--- src/rtl/level_pkg.sv ---
// Shared constants and FSM encoding for the level tile-collision checker.
// Tile geometry matches the level_rom layout: 11 rows of 10 columns.
package level_pkg;
  localparam int ROWS        = 11;
  localparam int COLS        = 10;
  localparam int TILE_W_LOG2 = 6;
  localparam int TILE_H      = 44;

  typedef enum logic [1:0] {
    IDLE = 2'd0,
    DIV  = 2'd1,
    SCAN = 2'd2,
    DONE = 2'd3
  } lc_state_t;
endpackage

--- src/rtl/level_collision_if.sv ---
// Query/response bundle between player-movement logic and the collision checker.
// The master issues start with a box position; the slave answers with busy/done/hit.
interface level_collision_if;
  logic       start;
  logic [9:0] x_px;
  logic [9:0] y_px;
  logic       busy;
  logic       done;
  logic       hit;
  logic [3:0] hit_row;
  logic [3:0] hit_col;

  modport master (
    output start, x_px, y_px,
    input  busy, done, hit, hit_row, hit_col
  );

  modport slave (
    input  start, x_px, y_px,
    output busy, done, hit, hit_row, hit_col
  );
endinterface

--- src/rtl/tile_row_div.sv ---
// Repeated-subtraction divide by TILE_H, quotient saturating at the last row.
// One quotient step per cycle while step=1; ready once no further step applies.
module tile_row_div
  import level_pkg::*;
(
  input  logic        Clk,
  input  logic        Reset_n,
  input  logic        load,
  input  logic [10:0] dividend,
  input  logic        step,
  output logic [3:0]  quotient,
  output logic        ready
);
  logic [10:0] rem;

  assign ready = (rem < 11'(TILE_H)) || (quotient == 4'(ROWS - 1));

  always_ff @(posedge Clk or negedge Reset_n) begin
    if (!Reset_n) begin
      rem      <= '0;
      quotient <= '0;
    end else if (load) begin
      rem      <= dividend;
      quotient <= '0;
    end else if (step && !ready) begin
      rem      <= rem - 11'(TILE_H);
      quotient <= quotient + 4'd1;
    end
  end
endmodule

--- src/rtl/level_collision.sv ---
// Sprite-box vs. level tile collision check: rows r0..r1 read from level_rom one per cycle.
// Latency (r1+1) divide cycles + rows scanned + 1; start is ignored (not queued) while busy.
module level_collision
  import level_pkg::*;
#(
  parameter int SPR_W = 32,
  parameter int SPR_H = 32
) (
  input  logic               Clk,
  input  logic               Reset_n,
  level_collision_if.slave   q,
  output logic [3:0]         rom_addr,
  input  logic [COLS-1:0]    rom_data
);
  lc_state_t   state;
  logic        busy_r, done_r, hit_r;
  logic [3:0]  hit_row_r, hit_col_r;
  logic [3:0]  c0, c1;
  logic [3:0]  row;

  logic        accept;
  logic [10:0] bottom_px, right_px, right_col;
  logic [3:0]  r0, r1;
  logic        rdy0, rdy1;
  logic        found;
  logic [3:0]  found_col;

  assign accept    = (state == IDLE) && q.start;
  assign bottom_px = {1'b0, q.y_px} + 11'(SPR_H - 1);
  assign right_px  = {1'b0, q.x_px} + 11'(SPR_W - 1);
  assign right_col = right_px >> TILE_W_LOG2;

  tile_row_div u_div_top (
    .Clk      (Clk),
    .Reset_n  (Reset_n),
    .load     (accept),
    .dividend ({1'b0, q.y_px}),
    .step     (state == DIV),
    .quotient (r0),
    .ready    (rdy0)
  );

  tile_row_div u_div_bot (
    .Clk      (Clk),
    .Reset_n  (Reset_n),
    .load     (accept),
    .dividend (bottom_px),
    .step     (state == DIV),
    .quotient (r1),
    .ready    (rdy1)
  );

  // Walk columns right-to-left so the leftmost solid tile in range wins.
  always_comb begin
    found     = 1'b0;
    found_col = '0;
    for (int c = COLS - 1; c >= 0; c--) begin
      if ((4'(c) >= c0) && (4'(c) <= c1) && rom_data[COLS-1-c]) begin
        found     = 1'b1;
        found_col = 4'(c);
      end
    end
  end

  always_ff @(posedge Clk or negedge Reset_n) begin
    if (!Reset_n) begin
      state     <= IDLE;
      busy_r    <= 1'b0;
      done_r    <= 1'b0;
      hit_r     <= 1'b0;
      hit_row_r <= '0;
      hit_col_r <= '0;
      c0        <= '0;
      c1        <= '0;
      row       <= '0;
    end else begin
      case (state)
        IDLE: begin
          if (q.start) begin
            state     <= DIV;
            busy_r    <= 1'b1;
            c0        <= 4'(q.x_px >> TILE_W_LOG2);
            c1        <= (right_col > 11'(COLS - 1)) ? 4'(COLS - 1) : 4'(right_col);
            hit_r     <= 1'b0;
            hit_row_r <= '0;
            hit_col_r <= '0;
          end
        end
        DIV: begin
          if (rdy0 && rdy1) begin
            state <= SCAN;
            row   <= r0;
          end
        end
        SCAN: begin
          if (found) begin
            hit_r     <= 1'b1;
            hit_row_r <= row;
            hit_col_r <= found_col;
            state     <= DONE;
            done_r    <= 1'b1;
          end else if (row == r1) begin
            state  <= DONE;
            done_r <= 1'b1;
          end else begin
            row <= row + 4'd1;
          end
        end
        DONE: begin
          done_r <= 1'b0;
          busy_r <= 1'b0;
          state  <= IDLE;
        end
        default: state <= IDLE;
      endcase
    end
  end

  assign rom_addr  = row;
  assign q.busy    = busy_r;
  assign q.done    = done_r;
  assign q.hit     = hit_r;
  assign q.hit_row = hit_row_r;
  assign q.hit_col = hit_col_r;
endmodule
--- src/flat_wrapper.sv ---
// flat-port wrapper written by rule: the top's interface ports become plain ports
module level_collision_flat import level_pkg::*;
#(
  parameter int SPR_W = 32,
  parameter int SPR_H = 32
)
  (Clk, Reset_n, rom_addr, rom_data, q_start, q_x_px, q_y_px, q_busy, q_done, q_hit, q_hit_row, q_hit_col);
  level_collision_if q_i ();
  input  logic Clk;
  input  logic Reset_n;
  output logic [3:0] rom_addr;
  input  logic [COLS-1:0] rom_data;
  input wire logic [$bits(q_i.start)-1:0] q_start;
  input wire logic [$bits(q_i.x_px)-1:0] q_x_px;
  input wire logic [$bits(q_i.y_px)-1:0] q_y_px;
  output wire logic [$bits(q_i.busy)-1:0] q_busy;
  output wire logic [$bits(q_i.done)-1:0] q_done;
  output wire logic [$bits(q_i.hit)-1:0] q_hit;
  output wire logic [$bits(q_i.hit_row)-1:0] q_hit_row;
  output wire logic [$bits(q_i.hit_col)-1:0] q_hit_col;
  assign q_i.start = q_start;
  assign q_i.x_px = q_x_px;
  assign q_i.y_px = q_y_px;
  assign q_busy = q_i.busy;
  assign q_done = q_i.done;
  assign q_hit = q_i.hit;
  assign q_hit_row = q_i.hit_row;
  assign q_hit_col = q_i.hit_col;
  level_collision #(.SPR_W(SPR_W), .SPR_H(SPR_H)) u_core (.Clk(Clk), .Reset_n(Reset_n), .q(q_i), .rom_addr(rom_addr), .rom_data(rom_data));
endmodule
--- config.mk ---
export PLATFORM = asap7
export DESIGN_NAME = level_collision_flat
export DESIGN_NICKNAME = d
export VERILOG_FILES = /design/src/rtl/level_pkg.sv /design/src/rtl/level_collision_if.sv /design/src/rtl/tile_row_div.sv /design/src/rtl/level_collision.sv /design/src/flat_wrapper.sv
export SDC_FILE = /design/constraint.sdc
export NUM_CORES = 1
export LEC_CHECK = 0
export BUFFER_PORTS_ARGS = -buffer_cell BUFx4_ASAP7_75t_R
export CORE_MARGIN = 1
export CORE_UTILIZATION = 64
export CORNER = TC
export CTS_CLUSTER_DIAMETER = 20
export CTS_CLUSTER_SIZE = 30
export DETAILED_ROUTE_END_ITERATION = 12
export PLACE_DENSITY_LB_ADDON = 0.15
export SLEW_MARGIN = 20
export SYNTH_ARGS = -nofsm -noshare
export SYNTH_HDL_FRONTEND = slang
export SYNTH_HIERARCHICAL = 1
export SYNTH_MINIMUM_KEEP_SIZE = 0
export SYNTH_SLANG_ARGS = --single-unit
--- constraint.sdc ---
# times in ps, capacitances in fF
create_clock -name Clk -period 770 [get_ports Clk]
set_input_delay 192.5 -clock Clk [delete_from_list [all_inputs] [get_ports Clk]]
set_output_delay 192.5 -clock Clk [all_outputs]
set_load 3 [all_outputs]
==> results of run 1 <==
[through the flow]
| stage | setup WS (ps) | total power [W] | std cells |
|---|---|---|---|
| 5_1_grt | 303 | 0.000526 | 575 |
| 3_5_place_dp | 253 | 0.000466 | 567 |
| 3_3_place_gp | 259 | 0.000461 | 567 |
| 6_report | 309 | 0.000507 | 575 |
| 2_1_floorplan | 278 | 0.000444 | 473 |
| 4_1_cts | 315 | 0.000506 | 575 |
[report_power, final]
group	switching, W	internal, W
Clock	0.0000256	0.0000160
Sequential	0.0000572	0.000122
Combinational	0.000129	0.000157
[sequential cells by signal, summed over array words and instances (netlist names)]
signal and flops:
u_core/c0 4, u_core/c1 4, u_core/q.busy 1, u_core/q.done 1, u_core/q.hit 1, u_core/q.hit_col 4, u_core/q.hit_row 4, u_core/rom_addr 4
u_core/state 2, u_core/u_div_bot/quotient 4, u_core/u_div_bot/rem 9, u_core/u_div_top/quotient 4, u_core/u_div_top/rem 9
[path summary, 6_finish.rpt]
check | start | to | slack [ps] | depth (start not counted)
min in group asynchronous | Reset_n | u_core/u_div_bot/rem[4] | 148 | 1
max in group asynchronous | Reset_n | u_core/q.hit_col[2] | 583 | 1
worst min-delay path | u_core/q.hit_col[1] | u_core/q.hit_col[1] | 54 | 1
worst max register to register | u_core/u_div_bot/rem[6] | u_core/rom_addr[2] | 342 | 9
worst min register to register | u_core/q.hit_col[1] | u_core/q.hit_col[1] | 54 | 1
worst max-delay path | q_start | u_core/u_div_bot/rem[9] | 309 | 9
[area by class of cell]
class | instances | area, um^2
fillers | 466 | 21.6
well taps | 68 | 1.98
inverters | 53 | 2.33
tie cells | 52 | 2.27
clock inverters | 1 | 0.0875
clock buffers | 7 | 0.714
flip-flops and latches | 51 | 19.3
repair buffers | 50 | 5.06
multi-input cells | 293 | 32.9
[critical path, delay by kind of cell]
kind,cells,cell delay [ps]
buffers and inverters,5,190
AND/OR/NAND/NOR,2,59
AO/OA/AOI/OAI,2,50
[metal layers]
layer / routed length (um) / track usage (%)
M6: 0 / 0
M4: 103 / 2.34
M5: 21 / 1.80
M7: 0 / 0
M2: 370 / 22.3
M3: 568 / 22.0
==> summary.md, run 1 <==
| Metric | Value |
|---|---|
| Commonest non-fill, non-tap cell in the layout | INVx1 |
| # nets final | 539 |
| Dpl cell area | 63.9 um^2 |
| Status | complete, no violations |
| Syn Inst Count | 425 |
| CTS resizes | 0 |
| Crit path kind | in -> reg |
| Antenna diodes | 0 |
| Post-DRT Antenna Nets | 0 |
| Fin. Hold Viols | 0 |
| Starting Density | 66.3% |
| Core area | 86.3 um^2 |
| CTS sink count | 51 |
| Worst-path cell chain | BUFx4 -> INVx1 -> OR3x1 -> INVx2 -> INVx1 -> BUFx3 -> NAND2x1 -> OA22x2 -> OA211x2 |
| Post-CTS Hold Fix Bufs | 0 |
| Worst Tran Pin Value | 128 ps |
| Number of global-route vias before repair | 4008 |
| Fraction of layout cells with a size suffix above 1 | 32.9% |
| Worst setup SP type | primary input |
| CTS buffer count | 5 |
| Minimum clock period | 461 ps |
| Mapped Area | 57.2 um^2 |
| Final setup fails | 0 |
| Critical-path top delay cell | INVx1 |
| HP Class | reg -> reg |
| Via-per-instance ratio | 7.30 |
| Worst Path Arrival | 501 ps |
| Die Area | 131 um^2 |
| Max-slew violation count | 0 |
| Grt total ovfl | 0 |
| Initial DRC count | 121 |
| Number of port buffers | 47 |
| RSZ-0062 raised after global routing | no |
| GRT Util Overall | 9.99% |
| Root buffer cell | BUFx2 |
| CTS tree | built |
| DR vias | 4196 |
| Area Growth Syn to Fin | 13.1% |
| Die height | 11.5 um |
| CTS max path bufs | 2 |
| Die X-Extent | 11.5 um |
| Clock Skews | 7.96 ps |
| Clock transition at path regs | 47 ps |
| Pwr Density | 7840 mW/mm^2 |
| # Post-CTS Setup Buffers | 0 |
| Yosys Warn Count | 35 |
| Router iterations before antenna repair | 3 |
| GPL Wtd Cong | 0.564 |
| Worst-skew pair later-pin latency | 60 ps |
| CP peak stage delay | 64 ps |
| VDD IR max | 2.09 mV |
| Largest net degree at the start of global routing | 52 |
| Final wirelength | 1060 um |
| Max Cap Viol | 0 |
| Final Cycle Share | 59.9% |
| Fin util | 75.0% |
| Dpl hpwl | 808 um |
| Residual DRC | 0 |
| Final Cell Area | 64.7 um^2 |
| Leakage | 46.1 nW |
| Global-route wire length before repair | 1800 um |
| Sum of negative setup slack | 0 ps |
| Synth Area per Inst | 0.135 um^2 |
| H-tree lvl count | 2 |
| Most frequent cells in the layout | INVx1, DFFASRHQNx1, TIEHIx1 |
| Worst slew margin | 60.0% |
| Critical Path End Type | flop |
| Max Freq | 2.17 GHz |
| I/O pin cnt | 48 |
| Worst EP required | 810 ps |
| Crit-path most repeated cell | INVx1 |
| WHS | 54.2 ps |
| Num rows | 34 |
| Routed WL per cell | 1.85 um |
| CP max FO | 26 |
Note: power is estimated with default switching activity, not from simulation.
==> run 2, diff against run 1 <==
Settings changed: CORE_UTILIZATION 64 to 60.
Clock period 770 ps to 470 ps, I/O delays scaled along.
==> run 2 against run 1 <==
Against the previous run:
- clock-buffer cell count decreased by 1
- wire length is 3.9% higher
- clock power increased by 60%
- power increased by 64%
- critical endpoint is now u_core/rom_addr[2]
- largest power group unchanged
==> summary.md, run 2 (same netlist as run 1, synthesis figures left out) <==
| Metric | Value |
|---|---|
| Status | complete, no violations |
| Final wirelength | 1100 um (+3.9%) |
| Fin. Hold Viols | 0 (unchanged) |
| Num rows | 35 (+2.9%) |
| CP max FO | 7 (-73%) |
| Antenna diodes | 0 (unchanged) |
| Area Growth Syn to Fin | 13.6% |
| Final worst setup slack | 51.7 ps (-257 ps) |
| Routed wl M3 | 603 um (+6.2%) |
| Worst-skew pair later-pin latency | 61 ps (about the same) |
| M4 wire len | 85 um (-17%) |
| Number of global-route vias before repair | 4050 (+1.0%) |
| Residual DRC | 0 (unchanged) |
| Fraction of layout cells with a size suffix above 1 | 33.3% (+0.39 points) |
| Number of port buffers | 47 (unchanged) |
| HP Class | reg -> reg |
| Wl on M2 | 392 um (+5.9%) |
| RSZ-0062 raised after global routing | no |
| Clock Skews | 8.03 ps (+0.0683 ps) |
| Max Cap Viol | 0 (unchanged) |
| Core area | 91.9 um^2 (+6.5%) |
| GPL Wtd Cong | 0.633 (+12%) |
| Grt total ovfl | 0 (unchanged) |
| Post-DRT Antenna Nets | 0 (unchanged) |
| Router iterations before antenna repair | 4 (+1) |
| Worst EP required | 531 ps (-279 ps) |
| Pwr Density | 12800 mW/mm^2 (+64%) |
| Leakage | 46.4 nW (+0.83%) |
| Routed WL per cell | 1.90 um (+3.0%) |
| Critical Path End Type | flop |
| Die X-Extent | 11.8 um (+2.7%) |
| # nets final | 542 (+0.56%) |
| Crit path kind | reg -> reg |
| Worst slew margin | 57.3% (-2.7 points) |
| Clock transition at path regs | 52 ps (+4 ps) |
| H-tree lvl count | 2 (unchanged) |
| Worst Path Arrival | 479 ps (-22 ps) |
| CTS resizes | 0 (unchanged) |
| Via-per-instance ratio | 7.37 (+0.98%) |
| CTS tree | built |
| Worst Tran Pin Value | 137 ps (+8.69 ps) |
| Biggest regs | u_core/u_div_bot/rem: 9 flops, u_core/u_div_top/rem: 9 flops |
| Largest net degree at the start of global routing | 52 (unchanged) |
| CTS buffer count | 5 (unchanged) |
| Max-slew violation count | 0 (unchanged) |
| Commonest non-fill, non-tap cell in the layout | INVx1 |
| Root buffer cell | BUFx2 |
| Final Cycle Share | 89.0% |
| Global-route wire length before repair | 1810 um (+0.67%) |
| CTS sink count | 51 (unchanged) |
| Most frequent cells in the layout | INVx1, DFFASRHQNx1, TIEHIx1 |
| Worst setup SP type | flop |
| Die height | 11.8 um (+2.7%) |
| DR vias | 4274 (+1.9%) |
| Minimum clock period | 418 ps |
| Max Freq | 2.39 GHz |
| Starting Density | 62.2% (-4.0 points) |
| Die Area | 138 um^2 (+5.5%) |
| Post-CTS Hold Fix Bufs | 0 (unchanged) |
| Final setup fails | 0 (unchanged) |
| Sum of negative setup slack | 0 ps (unchanged) |
| GRT Util Overall | 9.86% (-0.13 points) |
| # Post-CTS Setup Buffers | 0 (unchanged) |
| CTS max path bufs | 2 (unchanged) |
| Worst Setup Slack post-DPL | 60.6 ps (-192 ps) |
| VDD IR max | 3.56 mV (+70%) |
| Dpl hpwl | 839 um (+3.9%) |
| Initial DRC count | 101 (-17%) |
| I/O pin cnt | 48 (unchanged) |
-- run 2: changes by cell type in the layout (fill, tap and decap cells not counted), sizes merged --
cell  previous run  this run
BUF             57        59
INV             54        55
-- run 2: where the power goes --
part	switching [W]	total (W)	internal, W
clock network	0.0000445	0.0000667	0.0000222
registers	0.0000908	0.000290	0.000200
logic	0.000217	0.000476	0.000259
-- run 2: worst max-delay path, stage by stage (launching register included) --
cell         delay (ps)
DFFASRHQNx1          91
AND5x1               54
OAI21x1              27
NAND2x1              27
NAND2x1              14
OR3x1                47
OA21x2               29
OR4x2                55
OA211x2              37
AO221x2              36
-- run 2: layout make-up --
class | instances | area (um^2)
sequential | 51 | 19.3
tie | 52 | 2.27
multi-input combinational | 293 | 32.9
timing repair buffer | 53 | 5.32
clock inverter | 2 | 0.175
fill | 554 | 26.9
tap | 70 | 2.04
inverter | 53 | 2.33
clock buffer | 6 | 0.569
-- run 2: worst paths after layout --
kind                                         start                            to  slack (ps)  depth (start not counted)
setup / recovery           u_core/u_div_top/rem[6]            u_core/rom_addr[2]          52                          9
hold / removal                 u_core/q.hit_col[3]           u_core/q.hit_col[3]          55                          1
setup reg to reg           u_core/u_div_top/rem[6]            u_core/rom_addr[2]          52                          9
hold reg to reg                u_core/q.hit_col[3]           u_core/q.hit_col[3]          55                          1
max in group asynchronous                  Reset_n  u_core/u_div_top/quotient[0]         359                          1
min in group asynchronous                  Reset_n       u_core/u_div_bot/rem[3]          69                          1
-- run 2: metrics by stage --
step                area, um^2  cells  total power (W)  utilization [%]  hold WS [ps]
finish                    64.9    580         0.000834             70.7          54.6
detailed placement        64.2    572         0.000767             69.9          57.4
floorplan                 59.3    473         0.000728                -          54.8
global route              64.9    580         0.000862             70.7          56.2
global placement          64.2    572         0.000760             69.9          56.7
CTS                       64.9    580         0.000830             70.7          55.0
-- run 2: metal layers --
layer | part of all wire [%] | vias up | track usage, %
M3 | 55 | 219 | 22.6
M1 | - | 1626 | -
M4 | 7.7 | 29 | 2.19
M7 | 0 | - | 0
M6 | 0 | 0 | 0
M5 | 2.1 | 0 | 2.00
M2 | 36 | 2400 | 20.7
==> run 3, diff against run 2 <==
Settings changed: CTS_BUF_LIST set to BUFx16f_ASAP7_75t_R.
==> run 3 against run 2 <==
Against the previous run:
- via count is 0.80% lower
- clock skew is 3.9 ps lower
- core utilization is 1.2 points higher
- clock power is 92% higher
- combinational power hardly changed
- highest routed layer unchanged
- register-to-register slack hardly changed
- sequential share of layout area is 0.49 points lower
- die area stayed put
- fmax is 0.27% lower
- worst setup slack worse by 1.1 ps
- final area is 1.7% higher
- clock-buffer cell count is 1 lower
==> summary.md, run 3 (same netlist as run 1, synthesis figures left out) <==
| Metric | Value |
|---|---|
| Router iterations before antenna repair | 4 (unchanged) |
| M4 wire len | 85 um (unchanged) |
| Max Cap Viol | 0 (unchanged) |
| Final wirelength | 1110 um (+0.45%) |
| Die height | 11.8 um (unchanged) |
| Share of total power in sequential cells | 32.6% (-2.2 points) |
| Number of global-route vias before repair | 4070 (+0.49%) |
| Number of port buffers | 47 (unchanged) |
| Area Growth Syn to Fin | 15.5% |
| Wl on M2 | 393 um (+0.26%) |
| Critical Path End Type | flop |
| Routed WL per cell | 1.91 um (+0.45%) |
| Pwr Density | 13600 mW/mm^2 (+5.9%) |
| Initial DRC count | 107 (+5.9%) |
| DR vias | 4240 (-0.80%) |
| Worst Path Arrival | 454 ps (-26 ps) |
| Post-DRT Antenna Nets | 0 (unchanged) |
| Fin util | 71.9% (+1.2 points) |
| Minimum clock period | 419 ps (+1.13 ps) |
| Int Power | 0.000538 W (+12%) |
| # Post-CTS Setup Buffers | 0 (unchanged) |
| # nets final | 542 (unchanged) |
| Dpl hpwl | 839 um (unchanged) |
| Leakage | 48.4 nW (+4.2%) |
| Fraction of layout cells with a size suffix above 1 | 33.3% (unchanged) |
| Commonest non-fill, non-tap cell in the layout | INVx1 |
| Worst-skew pair later-pin latency | 42 ps (-18 ps) |
| HP Class | reg -> reg |
| Routed wl M3 | 606 um (+0.50%) |
| Antenna diodes | 0 (unchanged) |
| Residual DRC | 0 (unchanged) |
| Die Area | 138 um^2 (unchanged) |
| Max Freq | 2.38 GHz (-0.27%) |
| CTS tree | built |
| CP max FO | 7 (unchanged) |
| Root buffer cell | BUFx16f |
| Switching power | 0.000360 W (+2.1%) |
| Via-per-instance ratio | 7.31 (-0.80%) |
| Combinational fraction of design power | 53.1% (-4.1 points) |
| Switching share of power | 40.1% (-2.2 points) |
| WHS | 56.5 ps (+1.86 ps) |
| Biggest regs | u_core/u_div_bot/rem: 9 flops, u_core/u_div_top/rem: 9 flops |
| Final setup fails | 0 (unchanged) |
| Status | complete, no violations |
| Crit path kind | reg -> reg |
| Core area | 91.9 um^2 (unchanged) |
| Die X-Extent | 11.8 um (unchanged) |
| GRT Util Overall | 9.90% (+0.036 points) |
| Max-slew violation count | 0 (unchanged) |
| Clock power frac | 14.2% (+6.2 points) |
| CTS sink count | 51 (unchanged) |
| Final non-filler cell total | 580 (unchanged) |
| Worst EP required | 504 ps (-27 ps) |
| CTS max path bufs | 2 (unchanged) |
| Num rows | 35 (unchanged) |
| Post-CTS Hold Fix Bufs | 0 (unchanged) |
| CTS resizes | 0 (unchanged) |
| Final Cycle Share | 89.2% (+0.24 points) |
| GPL Wtd Cong | 0.633 (unchanged) |
| Worst slew margin | 58.2% (+0.93 points) |
| I/O pin cnt | 48 (unchanged) |
| Sum of negative setup slack | 0 ps (unchanged) |
| Placed Cells incl. Taps | 572 (unchanged) |
| Clock Skews | 4.11 ps (-3.92 ps) |
| VDD IR max | 3.78 mV (+6.3%) |
| CTS buffer count | 5 (unchanged) |
| Worst Tran Pin Value | 134 ps (-2.96 ps) |
| H-tree lvl count | 2 (unchanged) |
| Dpl cell area | 64.2 um^2 (unchanged) |
| Grt total ovfl | 0 (unchanged) |
| Global-route wire length before repair | 1820 um (+0.39%) |
| Fin. Hold Viols | 0 (unchanged) |
| Largest net degree at the start of global routing | 52 (unchanged) |
| Starting Density | 62.2% (unchanged) |
| Worst setup SP type | flop |
| Most frequent cells in the layout | INVx1, DFFASRHQNx1, TIEHIx1 |
| RSZ-0062 raised after global routing | no |
| Clock transition at path regs | 14 ps (-38 ps) |
| Final Cell Area | 66.0 um^2 (+1.7%) |
run 3: area by class of cell:
cell class / instances / area [um^2]
tap: 70 / 2.04
tie: 52 / 2.27
clock inverter: 3 / 0.233
clock buffer: 5 / 1.60
fill: 546 / 25.8
sequential: 51 / 19.3
inverter: 53 / 2.33
timing repair buffer: 53 / 5.32
multi-input combinational: 293 / 32.9
run 3: per-stage QoR:
stage                     worst slack (ps)  total power (W)
after floorplan                       52.6         0.000728
after CTS                             57.4         0.000895
after detailed placement              60.6         0.000767
after global placement                69.8         0.000760
after global routing                  46.2         0.000926
final                                 50.6         0.000898
run 3: final timing paths:
path / startpoint / end / slack, ps / depth (start not counted)
worst max-delay path: u_core/u_div_top/rem[6] / u_core/rom_addr[2] / 51 / 9
worst min-delay path: u_core/q.hit_col[3] / u_core/q.hit_col[3] / 56 / 1
worst max register to register: u_core/u_div_top/rem[6] / u_core/rom_addr[2] / 51 / 9
worst min register to register: u_core/q.hit_col[3] / u_core/q.hit_col[3] / 56 / 1
max in group asynchronous: Reset_n / u_core/q.hit_row[0] / 335 / 1
min in group asynchronous: Reset_n / u_core/u_div_bot/rem[3] / 97 / 1
run 3: power by group through the flow:
stage	clock network, W	registers [W]	logic, W
after CTS	0.000128	0.000292	0.000475
after detailed placement	0	0.000294	0.000473
after global routing	0.000132	0.000298	0.000496
after global placement	0	0.000293	0.000467
after floorplan	0	0.000245	0.000483
final	0.000128	0.000293	0.000477
run 3: per-layer routing:
| metal | vias to the layer above | track usage, % | share of wire, % |
|---|---|---|---|
| M7 | - | 0 | 0 |
| M6 | 0 | 0 | 0 |
| M5 | 0 | 2.00 | 2.1 |
| M4 | 28 | 2.10 | 7.7 |
| M3 | 227 | 22.7 | 55 |
| M2 | 2359 | 20.9 | 35 |
| M1 | 1626 | - | - |
run 3: worst max-delay path, cell delays in order, from the launching register on:
cell	delay (ps)
DFFASRHQNx1	82
AND5x1	54
OAI21x1	27
NAND2x1	27
NAND2x1	14
OR3x1	48
OA21x2	29
OR4x2	56
OA211x2	37
AO221x2	36
